Note: the PDK is modified. The flow below ran on IHP SG13G2 with a modified .lib file, in which the cells' delays, pin capacitances and power were randomly rescaled. The results are therefore not those of the original IHP SG13G2. The other PDK files (.lef, .gds, wire RC) are unchanged.

<file path="src/rtl/cache_pkg.sv">
// Shared types and constants for the direct-mapped write-through cache controller.
// The optional hit/miss counters are enabled by defining CACHE_STATS_EN.
package cache_pkg;

  localparam int unsigned ADDR_W_DEF = 16;
  localparam int unsigned DATA_W_DEF = 16;
  localparam int unsigned LINES_DEF  = 8;
  // Cycles slowmem takes from strobe to mfc.
  localparam int unsigned MEMDELAY   = 4;

  typedef enum logic [2:0] {
    StIdle,
    StResp,
    StMreq,
    StMwait,
    StWreq
  } state_e;

  function automatic int unsigned idx_w(input int unsigned lines);
    return $clog2(lines);
  endfunction

  function automatic int unsigned tag_w(input int unsigned addr_w, input int unsigned lines);
    return addr_w - $clog2(lines);
  endfunction

  localparam int unsigned IDX_W_DEF = idx_w(LINES_DEF);
  localparam int unsigned TAG_W_DEF = tag_w(ADDR_W_DEF, LINES_DEF);

  typedef struct packed {
    logic                 valid;
    logic [TAG_W_DEF-1:0] tag;
    logic [DATA_W_DEF-1:0] data;
  } line_t;

endpackage

</file>
<file path="src/rtl/cache_line_array.sv">
// Valid/tag/data storage for a direct-mapped cache: combinational lookup, synchronous
// fill (tag+data+valid) or update (data only), and asynchronous invalidate-all on reset.
module cache_line_array #(
  parameter int unsigned TagW  = 13,
  parameter int unsigned DataW = 16,
  parameter int unsigned Lines = 8,
  parameter int unsigned IdxW  = $clog2(Lines)
) (
  input  logic             clk_i,
  input  logic             reset_i,
  input  logic [IdxW-1:0]  rd_idx_i,
  input  logic [TagW-1:0]  rd_tag_i,
  output logic             rd_hit_o,
  output logic [DataW-1:0] rd_data_o,
  input  logic             wr_en_i,
  input  logic             wr_fill_i,
  input  logic [IdxW-1:0]  wr_idx_i,
  input  logic [TagW-1:0]  wr_tag_i,
  input  logic [DataW-1:0] wr_data_i
);

  logic [Lines-1:0] valid_q, valid_d;
  logic [TagW-1:0]  tag_q  [Lines];
  logic [DataW-1:0] data_q [Lines];

  assign rd_hit_o  = valid_q[rd_idx_i] && (tag_q[rd_idx_i] == rd_tag_i);
  assign rd_data_o = data_q[rd_idx_i];

  always_comb begin
    valid_d = valid_q;
    if (wr_en_i && wr_fill_i) valid_d[wr_idx_i] = 1'b1;
  end

  always_ff @(posedge clk_i or posedge reset_i) begin
    if (reset_i) valid_q <= '0;
    else         valid_q <= valid_d;
  end

  // Tag/data need no reset; valid gates every use of them.
  always_ff @(posedge clk_i) begin
    if (wr_en_i) begin
      data_q[wr_idx_i] <= wr_data_i;
      if (wr_fill_i) tag_q[wr_idx_i] <= wr_tag_i;
    end
  end

endmodule

</file>
<file path="src/rtl/cache_ctrl.sv">
// Direct-mapped write-through cache controller: FSM plus slowmem strobe/rnotw/mfc interface.
// Define CACHE_STATS_EN to add saturating hit_count/miss_count outputs.
module cache_ctrl
  import cache_pkg::*;
#(
  parameter int unsigned ADDR_W = ADDR_W_DEF,
  parameter int unsigned DATA_W = DATA_W_DEF,
  parameter int unsigned LINES  = LINES_DEF
) (
  input  logic              clk,
  input  logic              reset,
  input  logic              cpu_req,
  input  logic              cpu_rnotw,
  input  logic [ADDR_W-1:0] cpu_addr,
  input  logic [DATA_W-1:0] cpu_wdata,
  output logic [DATA_W-1:0] cpu_rdata,
  output logic              cpu_done,
  output logic              cpu_busy,
  output logic              mem_strobe,
  output logic              mem_rnotw,
  output logic [ADDR_W-1:0] mem_addr,
  output logic [DATA_W-1:0] mem_wdata,
  input  logic              mem_mfc,
  input  logic [DATA_W-1:0] mem_rdata
`ifdef CACHE_STATS_EN
  ,
  output logic [15:0]       hit_count,
  output logic [15:0]       miss_count
`endif
);

  localparam int unsigned IDX_W = idx_w(LINES);
  localparam int unsigned TAG_W = tag_w(ADDR_W, LINES);

  state_e            state_q, state_d;
  logic              rnotw_q, rnotw_d;
  logic [ADDR_W-1:0] addr_q, addr_d;
  logic [DATA_W-1:0] wdata_q, wdata_d;
  logic [DATA_W-1:0] rdata_q, rdata_d;

  logic [ADDR_W-1:0] lk_addr;
  logic              lk_hit;
  logic [DATA_W-1:0] lk_data;
  logic              arr_we, arr_fill;
  logic [DATA_W-1:0] arr_wdata;

  // Look up the incoming address while idle, the captured one otherwise.
  assign lk_addr = (state_q == StIdle) ? cpu_addr : addr_q;

  cache_line_array #(
    .TagW  (TAG_W),
    .DataW (DATA_W),
    .Lines (LINES),
    .IdxW  (IDX_W)
  ) u_lines (
    .clk_i     (clk),
    .reset_i   (reset),
    .rd_idx_i  (lk_addr[IDX_W-1:0]),
    .rd_tag_i  (lk_addr[ADDR_W-1:IDX_W]),
    .rd_hit_o  (lk_hit),
    .rd_data_o (lk_data),
    .wr_en_i   (arr_we),
    .wr_fill_i (arr_fill),
    .wr_idx_i  (addr_q[IDX_W-1:0]),
    .wr_tag_i  (addr_q[ADDR_W-1:IDX_W]),
    .wr_data_i (arr_wdata)
  );

  always_comb begin
    state_d   = state_q;
    rnotw_d   = rnotw_q;
    addr_d    = addr_q;
    wdata_d   = wdata_q;
    rdata_d   = rdata_q;
    arr_we    = 1'b0;
    arr_fill  = 1'b0;
    arr_wdata = wdata_q;
    unique case (state_q)
      StIdle: begin
        if (cpu_req) begin
          rnotw_d = cpu_rnotw;
          addr_d  = cpu_addr;
          wdata_d = cpu_wdata;
          if (!cpu_rnotw) begin
            state_d = StWreq;
          end else if (lk_hit) begin
            rdata_d = lk_data;
            state_d = StResp;
          end else begin
            state_d = StMreq;
          end
        end
      end
      StMreq:  state_d = StMwait;
      StMwait: begin
        if (mem_mfc) begin
          arr_we    = 1'b1;
          arr_fill  = 1'b1;
          arr_wdata = mem_rdata;
          rdata_d   = mem_rdata;
          state_d   = StResp;
        end
      end
      StWreq: begin
        // Write-through, no allocate: only refresh data on a hit.
        arr_we  = lk_hit;
        state_d = StResp;
      end
      StResp:  state_d = StIdle;
      default: state_d = StIdle;
    endcase
  end

  always_ff @(posedge clk or posedge reset) begin
    if (reset) begin
      state_q <= StIdle;
      rnotw_q <= 1'b1;
      addr_q  <= '0;
      wdata_q <= '0;
      rdata_q <= '0;
    end else begin
      state_q <= state_d;
      rnotw_q <= rnotw_d;
      addr_q  <= addr_d;
      wdata_q <= wdata_d;
      rdata_q <= rdata_d;
    end
  end

  assign cpu_rdata  = rdata_q;
  assign cpu_done   = (state_q == StResp);
  assign cpu_busy   = (state_q != StIdle);
  assign mem_strobe = (state_q == StMreq) || (state_q == StWreq);
  assign mem_rnotw  = (state_q == StWreq) ? rnotw_q : 1'b1;
  assign mem_addr   = addr_q;
  assign mem_wdata  = wdata_q;

`ifdef CACHE_STATS_EN
  logic [15:0] hit_cnt_q, hit_cnt_d;
  logic [15:0] miss_cnt_q, miss_cnt_d;

  always_comb begin
    hit_cnt_d  = hit_cnt_q;
    miss_cnt_d = miss_cnt_q;
    if (state_q == StIdle && cpu_req && cpu_rnotw) begin
      if (lk_hit) begin
        if (hit_cnt_q != 16'hFFFF) hit_cnt_d = hit_cnt_q + 16'd1;
      end else begin
        if (miss_cnt_q != 16'hFFFF) miss_cnt_d = miss_cnt_q + 16'd1;
      end
    end
  end

  always_ff @(posedge clk or posedge reset) begin
    if (reset) begin
      hit_cnt_q  <= '0;
      miss_cnt_q <= '0;
    end else begin
      hit_cnt_q  <= hit_cnt_d;
      miss_cnt_q <= miss_cnt_d;
    end
  end

  assign hit_count  = hit_cnt_q;
  assign miss_count = miss_cnt_q;
`endif

endmodule

</file>
<file path="config.mk">
export PLATFORM = ihp-sg13g2
export DESIGN_NAME = cache_ctrl
export DESIGN_NICKNAME = d
export VERILOG_FILES = /design/src/rtl/cache_pkg.sv /design/src/rtl/cache_line_array.sv /design/src/rtl/cache_ctrl.sv
export SDC_FILE = /design/constraint.sdc
export NUM_CORES = 1
export LEC_CHECK = 0
export ABC_AREA = 1
export BUFFER_PORTS_ARGS = -buffer_cell sg13g2_buf_1
export CAP_MARGIN = 20
export CORE_UTILIZATION = 46
export CTS_BUF_LIST = sg13g2_buf_16
export DETAILED_ROUTE_END_ITERATION = 8
export LIB_FILES = /design/modified/sg13g2_stdcell_typ_1p20V_25C.lib
export PLACE_DENSITY = 0.69
export SYNTH_ARGS = -nofsm -noshare
export SYNTH_HDL_FRONTEND = slang
export SYNTH_HIERARCHICAL = 1
export SYNTH_SLANG_ARGS = --single-unit
export TNS_END_PERCENT = 30
</file>
<file path="constraint.sdc">
create_clock -name clk -period 2.4 [get_ports clk]
set_input_delay 0.36 -clock clk [delete_from_list [all_inputs] [get_ports clk]]
set_output_delay 0.36 -clock clk [all_outputs]
set_load 0.03 [all_outputs]
</file>
<file path="ihp-sg13g2_excerpts/config.mk">
# Excerpt of ihp-sg13g2/config.mk
# The design's config.mk overrides what is set with ?=.
export DONT_USE_CELLS += \
sg13g2_lgcp_1 \
sg13g2_sighold \
sg13g2_slgcp_1 \
sg13g2_dfrbp_2
export IO_PLACER_V ?= Metal2
export IO_PLACER_H ?= Metal3
export CORE_MARGIN ?= 17.5
export PLACE_DENSITY ?= 0.65
export MIN_ROUTING_LAYER    ?= Metal2
export MAX_ROUTING_LAYER    ?= Metal5
</file>
<file path="ihp-sg13g2_excerpts/tech.lef">
# Excerpt of ihp-sg13g2/lef/sg13g2_tech.lef
LAYER Metal2
  TYPE ROUTING ;
  DIRECTION VERTICAL ;
  PITCH 0.48 ;
  WIDTH 0.20 ;
END Metal2
LAYER Metal3
  TYPE ROUTING ;
  DIRECTION HORIZONTAL ;
  PITCH 0.42 ;
  WIDTH 0.20 ;
END Metal3
LAYER Metal4
  TYPE ROUTING ;
  DIRECTION VERTICAL ;
  PITCH 0.48 ;
  WIDTH 0.20 ;
END Metal4
LAYER Metal5
  TYPE ROUTING ;
  DIRECTION HORIZONTAL ;
  PITCH 0.42 ;
  WIDTH 0.20 ;
END Metal5
# Excerpt of ihp-sg13g2/lef/sg13g2_stdcell.lef
SITE CoreSite
  CLASS CORE ;
  SIZE 0.48 BY 3.78 ;
END CoreSite
</file>
<file path="ihp-sg13g2_excerpts/setRC.tcl">
# Excerpt of ihp-sg13g2/setRC.tcl
# Resistance in kohm and capacitance in pF, per um of wire. Final timing uses extracted values instead.
set_layer_rc -layer Metal2 -resistance 2.53519E-03 -capacitance 1.69121E-04
set_layer_rc -layer Metal3 -resistance 1.54329E-03 -capacitance 1.82832E-04
set_layer_rc -layer Metal4 -resistance 6.31424E-04 -capacitance 1.66454E-04
set_layer_rc -layer Metal5 -resistance 6.84051E-04 -capacitance 8.57431E-05
set_wire_rc -signal -resistance 2.07259E-03 -capacitance 1.73072E-04
set_wire_rc -clock -resistance 2.48603E-03 -capacitance 1.44812E-04
</file>
<file path="ihp-sg13g2_excerpts/modified/cells.lib">
/* modified .lib (not the original values) */
/* An excerpt, not the whole library; the values are the modified ones that the flow read. Cells:
   for some kinds of gate, the type with the most total area after synthesis. Some cells of the
   worst setup path after layout are included. Some of that path's arcs have their delay table, with
   only the index points near the path's slews and loads. Further tables are examples, with their
   first few index points only. Everything else is left out. */
/* /design/modified/sg13g2_stdcell_typ_1p20V_25C.lib (modified) */
library (sg13g2_stdcell_typ_1p20V_25C) {
  delay_model : table_lookup;
  capacitive_load_unit (1,pf);
  leakage_power_unit : "1pW";
  time_unit : "1ns";
  voltage_unit : "1V";
  input_threshold_pct_fall : 50;
  input_threshold_pct_rise : 50;
  nom_voltage : 1.2;
  output_threshold_pct_fall : 50;
  output_threshold_pct_rise : 50;
  slew_lower_threshold_pct_fall : 20;
  slew_lower_threshold_pct_rise : 20;
  slew_upper_threshold_pct_fall : 80;
  slew_upper_threshold_pct_rise : 80;
  power_lut_template (POWER_7x7ds1) {
    variable_1 : input_transition_time;
    variable_2 : total_output_net_capacitance;
  }
  lu_table_template (TIMING_DELAY_7x7ds1) {
    variable_1 : input_net_transition;
    variable_2 : total_output_net_capacitance;
  }
  power_lut_template (passive_POWER_7x1ds1) {
    variable_1 : input_transition_time;
  }
  cell (sg13g2_a21oi_1) {
    area : 9.072;
    cell_leakage_power : 80.1339;
    pin (Y) {
      direction : "output";
      function : "!((A1*A2)+B1)";
      timing () {
        related_pin : "A1";
        timing_sense : negative_unate;
        timing_type : combinational;
        cell_rise (TIMING_DELAY_7x7ds1) {
          index_1 ("0.0186, 0.0966");
          index_2 ("0.001, 0.0234, 0.039");
          values ( \
            "0.0394046, 0.150111, 0.225738", \
            "0.0610242, 0.177376, 0.25336" \
          );
        }
      }
    }
    pin (A1) {
      direction : "input";
      capacitance : 0.00304406;
    }
    pin (A2) {
      direction : "input";
      capacitance : 0.00307998;
    }
    pin (B1) {
      direction : "input";
      capacitance : 0.00290707;
    }
  }
  cell (sg13g2_buf_8) {
    area : 23.5872;
    cell_leakage_power : 498.737;
    pin (X) {
      direction : "output";
      function : "A";
      timing () {
        related_pin : "A";
        timing_sense : positive_unate;
        timing_type : combinational;
        cell_rise (TIMING_DELAY_7x7ds1) {
          index_1 ("0.174, 0.3294");
          index_2 ("0.001, 0.1872");
          values ( \
            "0.118276, 0.194256", \
            "0.153844, 0.234287" \
          );
        }
      }
    }
    pin (A) {
      direction : "input";
      capacitance : 0.00942236;
    }
  }
  cell (sg13g2_dfrbpq_1) {
    area : 48.9888;
    cell_leakage_power : 377.782;
    pin (Q) {
      direction : "output";
      function : "IQ";
      timing () {
        related_pin : "CLK";
        timing_sense : non_unate;
        timing_type : rising_edge;
        cell_fall (TIMING_DELAY_7x7ds1) {
          index_1 ("0.0186, 0.0966");
          index_2 ("0.001, 0.0234, 0.039");
          values ( \
            "0.0863996, 0.117106, 0.136489", \
            "0.107461, 0.138238, 0.157698" \
          );
        }
      }
    }
    pin (CLK) {
      direction : "input";
      capacitance : 0.00365598;
      internal_power () {
        rise_power (passive_POWER_7x1ds1) {
          index_1 ("0.0186, 0.0966, 0.174");
          values ( \
            "0.00983165, 0.00948784, 0.00951134" \
          );
        }
      }
    }
    pin (D) {
      direction : "input";
      capacitance : 0.0018739;
    }
    pin (RESET_B) {
      direction : "input";
      capacitance : 0.00671439;
    }
    ff (IQ,IQN) {
      clear : "RESET_B'";
      clocked_on : "CLK";
      next_state : "D";
    }
  }
  cell (sg13g2_inv_1) {
    area : 5.4432;
    cell_leakage_power : 24.5712;
    pin (Y) {
      direction : "output";
      function : "!(A)";
    }
    pin (A) {
      direction : "input";
      capacitance : 0.00375636;
    }
  }
  cell (sg13g2_inv_2) {
    area : 7.2576;
    pin (Y) {
      direction : "output";
      function : "!(A)";
      timing () {
        related_pin : "A";
        timing_sense : negative_unate;
        timing_type : combinational;
        cell_fall (TIMING_DELAY_7x7ds1) {
          index_1 ("0.0186, 0.0966");
          index_2 ("0.001, 0.0468, 0.078");
          values ( \
            "0.0148804, 0.0616335, 0.0912942", \
            "0.0294276, 0.100834, 0.133334" \
          );
        }
      }
    }
    pin (A) {
      direction : "input";
      capacitance : 0.00743409;
    }
  }
  cell (sg13g2_mux2_1) {
    area : 18.144;
    cell_leakage_power : 133.023;
    pin (X) {
      direction : "output";
      function : "(!S*A0)+(S*A1)";
      timing () {
        related_pin : "A0";
        timing_sense : positive_unate;
        timing_type : combinational;
        cell_rise (TIMING_DELAY_7x7ds1) {
          index_1 ("0.0186, 0.0966, 0.174");
          index_2 ("0.001, 0.0234");
          values ( \
            "0.0466575, 0.0883638", \
            "0.0676308, 0.109534", \
            "0.081903, 0.124333" \
          );
        }
      }
    }
    pin (A0) {
      direction : "input";
      capacitance : 0.00316983;
    }
    pin (A1) {
      direction : "input";
      capacitance : 0.00328846;
    }
    pin (S) {
      direction : "input";
      capacitance : 0.00575735;
    }
  }
  cell (sg13g2_nand2_1) {
    area : 7.2576;
    cell_leakage_power : 43.8726;
    pin (Y) {
      direction : "output";
      function : "!(A*B)";
      timing () {
        related_pin : "A";
        timing_sense : negative_unate;
        timing_type : combinational;
        cell_fall (TIMING_DELAY_7x7ds1) {
          index_1 ("0.0186, 0.0966, 0.174");
          index_2 ("0.001, 0.0234, 0.039");
          values ( \
            "0.022612, 0.0931065, 0.140912", \
            "0.0396984, 0.124199, 0.172633", \
            "0.0493295, 0.150898, 0.202643" \
          );
        }
      }
      internal_power () {
        related_pin : "B";
        rise_power (POWER_7x7ds1) {
          index_1 ("0.0186, 0.0966");
          index_2 ("0.001, 0.0234");
          values ( \
            "0.00136189, 0.00146489", \
            "0.00125538, 0.00136985" \
          );
        }
      }
    }
    pin (A) {
      direction : "input";
      capacitance : 0.00288593;
    }
    pin (B) {
      direction : "input";
      capacitance : 0.00297812;
    }
  }
  cell (sg13g2_nor2_1) {
    area : 7.2576;
    cell_leakage_power : 37.3156;
    pin (Y) {
      direction : "output";
      function : "!(A+B)";
      timing () {
        related_pin : "A";
        timing_sense : negative_unate;
        timing_type : combinational;
        cell_rise (TIMING_DELAY_7x7ds1) {
          index_1 ("0.0186, 0.0966");
          index_2 ("0.001, 0.0234");
          values ( \
            "0.0348168, 0.143521", \
            "0.0544568, 0.169353" \
          );
        }
      }
    }
    pin (A) {
      direction : "input";
      capacitance : 0.00361841;
    }
    pin (B) {
      direction : "input";
      capacitance : 0.00347368;
    }
  }
  cell (sg13g2_o21ai_1) {
    area : 9.072;
    cell_leakage_power : 62.0536;
    pin (Y) {
      direction : "output";
      function : "!((A1+A2)*B1)";
      timing () {
        related_pin : "A2";
        timing_sense : negative_unate;
        timing_type : combinational;
        cell_fall (TIMING_DELAY_7x7ds1) {
          index_1 ("0.0186, 0.0966");
          index_2 ("0.001, 0.0234, 0.039");
          values ( \
            "0.0224138, 0.0761936, 0.11278", \
            "0.0356624, 0.0961824, 0.133241" \
          );
        }
      }
      internal_power () {
        related_pin : "B1";
        rise_power (POWER_7x7ds1) {
          index_1 ("0.0186, 0.0966");
          index_2 ("0.001, 0.0234, 0.039");
          values ( \
            "0.00203685, 0.00265452, 0.00264535", \
            "0.00185239, 0.00237064, 0.00241751" \
          );
        }
      }
    }
    pin (A1) {
      direction : "input";
      capacitance : 0.00414701;
    }
    pin (A2) {
      direction : "input";
      capacitance : 0.00410894;
    }
    pin (B1) {
      direction : "input";
      capacitance : 0.00394784;
    }
  }
  cell (sg13g2_tiehi) {
    area : 7.2576;
    cell_leakage_power : 36.5816;
    pin (L_HI) {
      direction : "output";
      function : "1";
    }
  }
  cell (sg13g2_xnor2_1) {
    area : 14.5152;
    cell_leakage_power : 118.808;
    pin (Y) {
      direction : "output";
      function : "!(A^B)";
      timing () {
        related_pin : "A";
        timing_sense : non_unate;
        timing_type : combinational;
        cell_rise (TIMING_DELAY_7x7ds1) {
          index_1 ("0.0186, 0.0966, 0.174");
          index_2 ("0.001, 0.0234, 0.039");
          values ( \
            "0.042429, 0.145404, 0.215551", \
            "0.0639115, 0.170495, 0.240926", \
            "0.0772568, 0.192166, 0.263206" \
          );
        }
      }
    }
    pin (A) {
      direction : "input";
      capacitance : 0.00550935;
    }
    pin (B) {
      direction : "input";
      capacitance : 0.00498654;
    }
  }
}
</file>
(results with the modified .lib)
## Word-level counts from Yosys, hierarchy flattened

Memories as Yosys holds them, arrays and structs flattened.
Cells that the tools add are included.

| word-level totals | value |
|---|---|
| register bits after elaboration | 60 |
| latch bits | 0 |
| bits in writable memories | 232 |
| ROM bits | 0 |
| input port bits | 53 |
| output and inout port bits | 52 |
| memories | 2 |

| operators by class | value |
|---|---|
| $add $sub $neg | 0 |
| $mul | 0 |
| div/mod/pow operators | 0 |
| magnitude comparators | 3 |
| equality and inequality tests | 9 |
| shift-type cells | 0 |
| mux-type cells | 26 |
| bitwise gates (word level) | 1 |
| reductions and logical operators | 10 |

Memories:

| name | words | bits a word | rd ports | clocked after Yosys merged registers in | wr ports | line | RTL |
|---|---|---|---|---|---|---|---|
| u_lines.data_q | 8 | 16 | 1 | 0 | 1 | cache_line_array.sv:24 | `logic [DataW-1:0] data_q [Lines];` |
| u_lines.tag_q | 8 | 13 | 1 | 0 | 1 | cache_line_array.sv:23 | `logic [TagW-1:0] tag_q [Lines];` |

Operator list:

| operator | number |
|---|---|
| 2-to-1 mux 16 bit | 7 |
| one-hot mux 16 bit (2 select lines) | 1 |
| equality test 13 bit | 1 |
| one-hot mux 3 bit (4 select lines) | 1 |
| 2-to-1 mux 1 bit | 10 |
| 2-to-1 mux 3 bit | 3 |
| < comparator 3 x 4 -> 1 bit (second input constant) | 2 |
| inequality test 2 bit (second input constant) | 4 |
| bitwise OR 8 bit | 1 |
| equality test 3 x 2 -> 1 bit (second input constant) | 2 |
| AND reduction 5 bit | 1 |
| AND reduction 2 bit | 2 |
| binary-select mux 1 bit (select 3 bit) | 1 |
| demux 1 bit (select 3 bit) | 1 |
| equality test 3 x 1 -> 1 bit (second input constant) | 1 |
| equality test 3 bit (second input constant) | 1 |
| greater-or-equal comparator 3 x 1 -> 1 bit (second input constant) | 1 |
| logical AND 1 bit | 3 |
| zero test 3 bit | 1 |
| nonzero test 3 bit | 1 |
| 2-to-1 mux 2 bit | 1 |
| one-hot mux 1 bit (2 select lines) | 1 |
| nonzero test 2 bit | 1 |
| logical OR 1 bit | 1 |

## Longest topological paths before layout

| depth | value |
|---|---|
| depth after elaboration | 9 |
| gate-level depth with buffers | 31 |
| mapped depth without buffers | 24 |

## By module

Netlist, hierarchy kept.

Modules (own cells, without submodules):

| module | instances | cells each | area each (um2) |
|---|---|---|---|
| cache_line_array | 1 | 1383 | 22001.4 |
| cache_ctrl | 1 | 337 | 4926.1 |

## Worst setup path after synthesis

Ideal clock, no wire load.

| timing path | value |
|---|---|
| path type | reg2reg |
| from | register state_q[0] |
| to | memory u_lines.tag_q[2][10] |
| library setup time | 67 ps |
| arrival | 1944 ps |
| required time | 2333 ps |
| setup slack | 389 ps |
| stages on the path, launching flop included | 28 |
| buffers on the path | 8 |
| clock period less this slack | 2011 ps |
| cell sequence | dfrbpq_1 -> nor2_2 -> nand2_1 -> buf_2 -> buf_1 -> o21ai_1 -> buf_16 -> inv_16 -> buf_16 -> buf_16 -> o21ai_1 -> nand3_1 -> nand2_1 -> o21ai_1 -> nor2_2 -> nand3_1 -> nor2_2 -> inv_1 -> o21ai_1 -> nor2b_1 -> inv_2 -> nor2_1 -> buf_4 -> nand2_2 -> buf_8 -> buf_8 -> nand2_1 -> o21ai_1 |

| on the way | value |
|---|---|
| cells in the longest elaborated chain, start to end | 8 |
| elaborated cells between the ends (all ways) | 14 |
| those cells by class | 3 x eq/ne; 8 x mux; 2 x reduce/logical; 1 x memory |

RTL lines:

| item | line | RTL |
|---|---|---|
| start: declaration | cache_ctrl.sv:35 | `state_e state_q, state_d;` |
| start signal: assignment | cache_ctrl.sv:116 | `state_q <= StIdle;` |
| start signal: assignment | cache_ctrl.sv:122 | `state_q <= state_d;` |
| zero test 3 bit (*) | cache_ctrl.sv:48 | `assign lk_addr = (state_q == StIdle) ? cpu_addr : addr_q;` |
| 2-to-1 mux 16 bit (*) | cache_ctrl.sv:48 |  |
| net lk_addr[2] | cache_ctrl.sv:41 | `logic [ADDR_W-1:0] lk_addr;` |
| memory (8 x 13 bit) / binary-select mux 1 bit (select 3 bit) (equally long branches) | -- |  |
| equality test 13 bit / 2-to-1 mux 1 bit (equally long branches) | cache_line_array.sv:26 | `assign rd_hit_o = valid_q[rd_idx_i] && (tag_q[rd_idx_i] == rd_tag_i);` |
| logical AND 1 bit (*) | cache_line_array.sv:26 |  |
| net lk_hit | cache_ctrl.sv:42 | `logic lk_hit;` |
| one-hot mux 1 bit (2 select lines) (*) | cache_ctrl.sv:78 | `unique case (state_q)` |
| net arr_we | cache_ctrl.sv:44 | `logic arr_we, arr_fill;` |
| 2-to-1 mux 1 bit (*) | cache_line_array.sv:41 | `if (wr_en_i) begin` |
| 2-to-1 mux 1 bit (not written as such) (*) | cache_line_array.sv:43 | `if (wr_fill_i) tag_q[wr_idx_i] <= wr_tag_i;` |
| end: declaration | cache_line_array.sv:23 |  |

The timed path passes the listed nets; every way through them passes the cells marked *. The select of a mux whose other input is x is not followed.

## Worst setup path after layout

| timing path | value |
|---|---|
| from | register state_q[0] |
| to | memory u_lines.data_q[4][6] |

| on the way | value |
|---|---|
| cells in the longest elaborated chain, start to end | 8 |
| elaborated cells between the ends (all ways) | 13 |
| those cells by class | 3 x eq/ne; 7 x mux; 2 x reduce/logical; 1 x memory |

RTL lines:

| item | line | RTL |
|---|---|---|
| zero test 3 bit (*) | cache_ctrl.sv:48 |  |
| 2-to-1 mux 16 bit (*) | cache_ctrl.sv:48 |  |
| net lk_addr[2] | cache_ctrl.sv:41 |  |
| memory (8 x 13 bit) / binary-select mux 1 bit (select 3 bit) (equally long branches) | -- |  |
| equality test 13 bit / 2-to-1 mux 1 bit (equally long branches) | cache_line_array.sv:26 |  |
| logical AND 1 bit (*) | cache_line_array.sv:26 |  |
| net lk_hit | cache_ctrl.sv:42 |  |
| one-hot mux 1 bit (2 select lines) (*) | cache_ctrl.sv:78 |  |
| net arr_we | cache_ctrl.sv:44 |  |
| 2-to-1 mux 1 bit (*) | cache_line_array.sv:41 |  |
| 2-to-1 mux 1 bit (not written as such) (*) | cache_line_array.sv:42 | `data_q[wr_idx_i] <= wr_data_i;` |
| end: declaration | cache_line_array.sv:24 |  |

Marked as above.

## Use of the excerpt's cells after synthesis

Instances and area:

| cell type | number | area (um2) |
|---|---|---|
| dfrbpq_1 | 292 | 14304.7 |
| o21ai_1 | 442 | 4009.8 |
| nand2_1 | 388 | 2815.9 |
| inv_1 | 190 | 1034.2 |
| mux2_1 | 47 | 852.8 |
| a21oi_1 | 80 | 725.8 |
| buf_8 | 18 | 424.6 |
| nor2_1 | 38 | 275.8 |
| inv_2 | 4 | 29.0 |
| xnor2_1 | 1 | 14.5 |
| tiehi | 1 | 7.3 |
| types not in the excerpt (16) | 219 | 2433.1 |
| all cells | 1720 | 26927.5 |

## Worst setup path after layout, arc by arc

Loads are pin plus wire capacitance. Wire resistance can move a delay away from a plain table lookup.

| launch | value |
|---|---|
| path type | reg2reg |
| clock arrival at the launching flip-flop | 0.2713 ns |

Arc by arc:

| cell type | arc | edges | input wire delay (ns) | input slew (ns) | fanout | load capacitance (pF) | cell delay (ns) |
|---|---|---|---|---|---|---|---|
| dfrbpq_1 | CLK to Q | rise to fall | 0.0000 | 0.0256 | 4 | 0.0223 | 0.1173 |
| nor2_2 | A to Y | fall to rise | 0.0003 | 0.0426 | 4 | 0.0181 | 0.0824 |
| nand2_2 | A to Y | rise to fall | 0.0001 | 0.0770 | 7 | 0.0325 | 0.0918 |
| o21ai_1 | A1 to Y | fall to rise | 0.0009 | 0.0851 | 3 | 0.0308 | 0.1720 |
| buf_8 | A to X | rise to rise | 0.0003 | 0.1858 | 8 | 0.0404 | 0.1369 |
| buf_2 | A to X | rise to rise | 0.0003 | 0.0395 | 8 | 0.0419 | 0.1287 |
| buf_2 | A to X | rise to rise | 0.0001 | 0.0940 | 3 | 0.0151 | 0.1141 |
| o21ai_1 | A1 to Y | rise to fall | 0.0001 | 0.0435 | 1 | 0.0048 | 0.0406 |
| nand2_1 | A to Y | fall to rise | 0.0000 | 0.0278 | 2 | 0.0103 | 0.0397 |
| nand2_1 | A to Y | rise to fall | 0.0001 | 0.0477 | 1 | 0.0091 | 0.0562 |
| nor2_1 | B to Y | fall to rise | 0.0001 | 0.0559 | 1 | 0.0065 | 0.0666 |
| o21ai_1 | A2 to Y | rise to fall | 0.0001 | 0.0623 | 1 | 0.0038 | 0.0371 |
| (+2 left out) | -- | -- | -- | -- | -- | -- | -- |
| nor2_1 | A to Y | fall to rise | 0.0000 | 0.0303 | 1 | 0.0064 | 0.0642 |
| nand2_2 | B to Y | rise to fall | 0.0000 | 0.0589 | 1 | 0.0128 | 0.0549 |
| nor2_2 | B to Y | fall to rise | 0.0003 | 0.0387 | 2 | 0.0117 | 0.0585 |
| inv_1 | A to Y | rise to fall | 0.0002 | 0.0568 | 1 | 0.0049 | 0.0351 |
| o21ai_1 | A1 to Y | fall to rise | 0.0000 | 0.0239 | 2 | 0.0101 | 0.0755 |
| nor2b_1 | B_N to Y | rise to rise | 0.0001 | 0.0788 | 1 | 0.0086 | 0.1183 |
| inv_2 | A to Y | rise to fall | 0.0001 | 0.0767 | 4 | 0.0284 | 0.0644 |
| nor2_2 | B to Y | fall to rise | 0.0002 | 0.0519 | 3 | 0.0178 | 0.0791 |
| buf_2 | A to X | rise to rise | 0.0002 | 0.0767 | 8 | 0.0495 | 0.1577 |
| buf_2 | A to X | rise to rise | 0.0022 | 0.1074 | 8 | 0.0390 | 0.1556 |
| nand2_1 | A to Y | rise to fall | 0.0007 | 0.0893 | 1 | 0.0061 | 0.0571 |
| o21ai_1 | B1 to Y | fall to rise | 0.0001 | 0.0564 | 1 | 0.0050 | 0.0304 |

| at the end point | value |
|---|---|
| arrival | 2.4000 ns |
| required time | 2.6082 ns |
| setup slack | 0.2082 ns |

(results with the modified .lib)
==> out/results.txt <==
WP data required: 2.61 ns
Top Ports: 105
core area: 57500 um^2
Static Leak: 1131 nW
clock-pin slew on the worst setup and hold paths: 0.03 ns
Starting Density: 0.4683
port bufs: 104
wire length per cell: 24.55 um
NumNets Final: 2227
hold_buf cts: 0
critical hold path startpoint: u_lines/data_q[0][8]
worst skew pair latency: 0.28 ns
largest net degree at the start of global routing: 9
max-fanout violation count: 0
Critical Path Source Type: register
pwr dens: 590.7 nW/um^2
placement-stage cell area: 29360 um^2
final RePlAce weighted congestion: 0.4903
die width: 276.9 um
Final Setup Violations: 0
Setup CP Type: register to register
unrepaired setup endpoints after global routing: false
Worst Setup SP: state_q[0]
Area growth, synth to finish: 17.43%
min cycle time layout: 2.192 ns
hold depth: 2
Clock Skews: 0.007970 ns
total grt overflow: 0
Die H: 276.9 um
Peak Freq: 456.3 MHz
# fillers: 3224
share of layout cells above drive strength 1: 0.07307
worst vdd ir: 13160 uV
Design Area, Final: 31620 um^2
total power: 0.01868 W
FP Rows: 63
clk sinks: 292
synth warn: 4
CP Capture Type: register
final WL: 53420 um
antenna cells: 0
Primary FF master, synth: dfrbpq_1
final antenna-violating net count: 0
Via Count: 12449
number of global-route vias before repair: 12473
CTS tree: built
Slew Limit Fails: 0
critical-path maximum fanout: 8
period utilisation layout: 0.9132
status: complete, no violations
initial antenna violation count: 0
Synth Register Bits: 292
Post-Syn Area: 26930 um^2
headroom to the max-slew limit: 0.8677
Residual DRC: 0
Critical R2R Launch: state_q[0]
synthesized instance count: 1720
DR vias/cell: 5.721
Max-Cap Viols: 0
DRT Pass-1 Iters: 5
Total Routing Usage GR: 0.09173
setup TNS: 0 ns
class of the worst hold path: register to register
Worst-Margin Slew: 0.3318 ns
total CTS buffers: 46
Max H-tree Level: 3
root buf cell: buf_16
worst path arrival time: 2.40 ns
synthesized area per cell: 15.66 um^2
Die ar.: 76700 um^2
Reg2Reg Depth: 25
num tapcells: 0
sequential share of the synthesized area: 0.5312
Hold Violations, Final: 0
global-route wire length before repair: 84180 um
Iteration-0 DRC Markers: 744
CTS Buffer Depth: 3
Detail Placement HPWL: 41080 um
Yosys cell types: 27
==> Yosys cell counts, types with 15 or more instances <==
cell type / count / area [um^2]
inv_1: 190 / 1034
mux2_1: 47 / 852.8
nand2_1: 388 / 2816
buf_8: 18 / 424.6
buf_2: 35 / 317.5
nand3_1: 51 / 462.7
nand2b_1: 15 / 136.1
o21ai_1: 442 / 4010
nor2_1: 38 / 275.8
buf_4: 24 / 348.4
buf_1: 44 / 319.3
nor2_2: 25 / 272.2
dfrbpq_1: 292 / 14300
a21oi_1: 80 / 725.8
==> layout make-up <==
cell class,count,area [um^2],share of cell area
flip-flops and latches,292,14300,0.4524
multi-input cells,1103,9760,0.3086
repair buffers,304,2540,0.08033
clock buffers,49,2223,0.07029
tie cells,232,1684,0.05325
inverters,195,1100,0.03477
clock inverters,1,10.89,0.0003443
==> path summary, 6_finish.rpt <==
| check | to | slack (ns) |
|---|---|---|
| worst max-delay path | u_lines/data_q[4][6] | 0.21 |
| worst min-delay path | u_lines/data_q[0][8] | 0.16 |
| worst max register to register | u_lines/data_q[4][6] | 0.21 |
| worst min register to register | u_lines/data_q[0][8] | 0.16 |
| max in group asynchronous | mem_addr[9] | 1.46 |
| min in group asynchronous | mem_addr[14] | 0.46 |
==> registers in the layout (all words and copies together), names as in the netlist <==
signal	cells
u_lines/tag_q	104
mem_addr	16
state_q	3
mem_wdata	16
u_lines/valid_q	8
cpu_rdata	16
rnotw_q	1
u_lines/data_q	128
==> cell usage in the layout, fill, tap and decap left out, drive strengths merged <==
master,Yosys,layout
inv,195,196
nand4,1,1
nand2b,15,15
a21o,1,1
nand2,394,394
nand3,51,51
nor3,3,3
nor2,63,63
mux2,47,47
buf,129,353
nand3b,1,1
xnor2,1,1
a21oi,82,82
o21ai,442,442
tiehi,1,232
nor2b,2,2
dfrbpq,292,292
==> worst max-delay path, stage by stage (launching register included) <==
cell and delay, ns:
dfrbpq_1 0.12, nor2_2 0.08, nand2_2 0.09, o21ai_1 0.17, buf_8 0.14, buf_2 0.13, buf_2 0.11, o21ai_1 0.04
nand2_1 0.04, nand2_1 0.06, nor2_1 0.07, o21ai_1 0.04, nand2_1 0.05, nand2_1 0.04, nor2_1 0.06, nand2_2 0.05
nor2_2 0.06, inv_1 0.04, o21ai_1 0.08, nor2b_1 0.12, inv_2 0.06, nor2_2 0.08, buf_2 0.16, buf_2 0.16
nand2_1 0.06, o21ai_1 0.03
==> per-stage QoR <==
step                utilization  hold slack (ns)  std cells  setup WS (ns)
finish                   0.5500           0.1637       2176         0.2082
global placement         0.5104           0.1600       2124        0.02914
global route             0.5500           0.1700       2176      0.0005504
detailed placement       0.5107           0.1611       2126       -0.02294
CTS                      0.5495           0.1657       2176        0.08843
floorplan                     -           0.1529       1951         0.3888
==> logic make-up after synthesis <==
| logic type | after synthesis | share of synthesized area |
|---|---|---|
| AO/OA/AOI/OAI | 525 | 0.1774 |
| multiplexers | 47 | 0.03167 |
| AND/OR/NAND/NOR | 530 | 0.1523 |
| XOR/XNOR | 1 | 0.0005390 |
| other | 1 | 0.0002695 |
| buffers and inverters | 324 | 0.1066 |
| flip-flops | 292 | 0.5312 |
==> where the power goes <==
group / switching, W / internal (W)
logic: 0.00441 / 0.00190
clock network: 0.00170 / 0.00268
registers: 0.000509 / 0.00747
total: 0.00662 / 0.0121
==> repair_timing <==
item                       CTS  global route
setup endpoints to repair    0           184
setup buffers                0             0
hold endpoints to repair     0             0
resized for setup            0            10
==> routing by layer <==
| layer | GRT usage | up-vias | part of all wire | wire length (um) |
|---|---|---|---|---|
| Metal4 | 0.003878 | 2 | 0.045 | 2415 |
| Metal3 | 0.1311 | 350 | 0.40 | 21240 |
| Metal2 | 0.2442 | 5612 | 0.56 | 29740 |
| Metal1 | - | 6485 | - | - |
| Metal5 | 0 | - | 0.00034 | 18 |
Power figures use the tool's default switching activity.
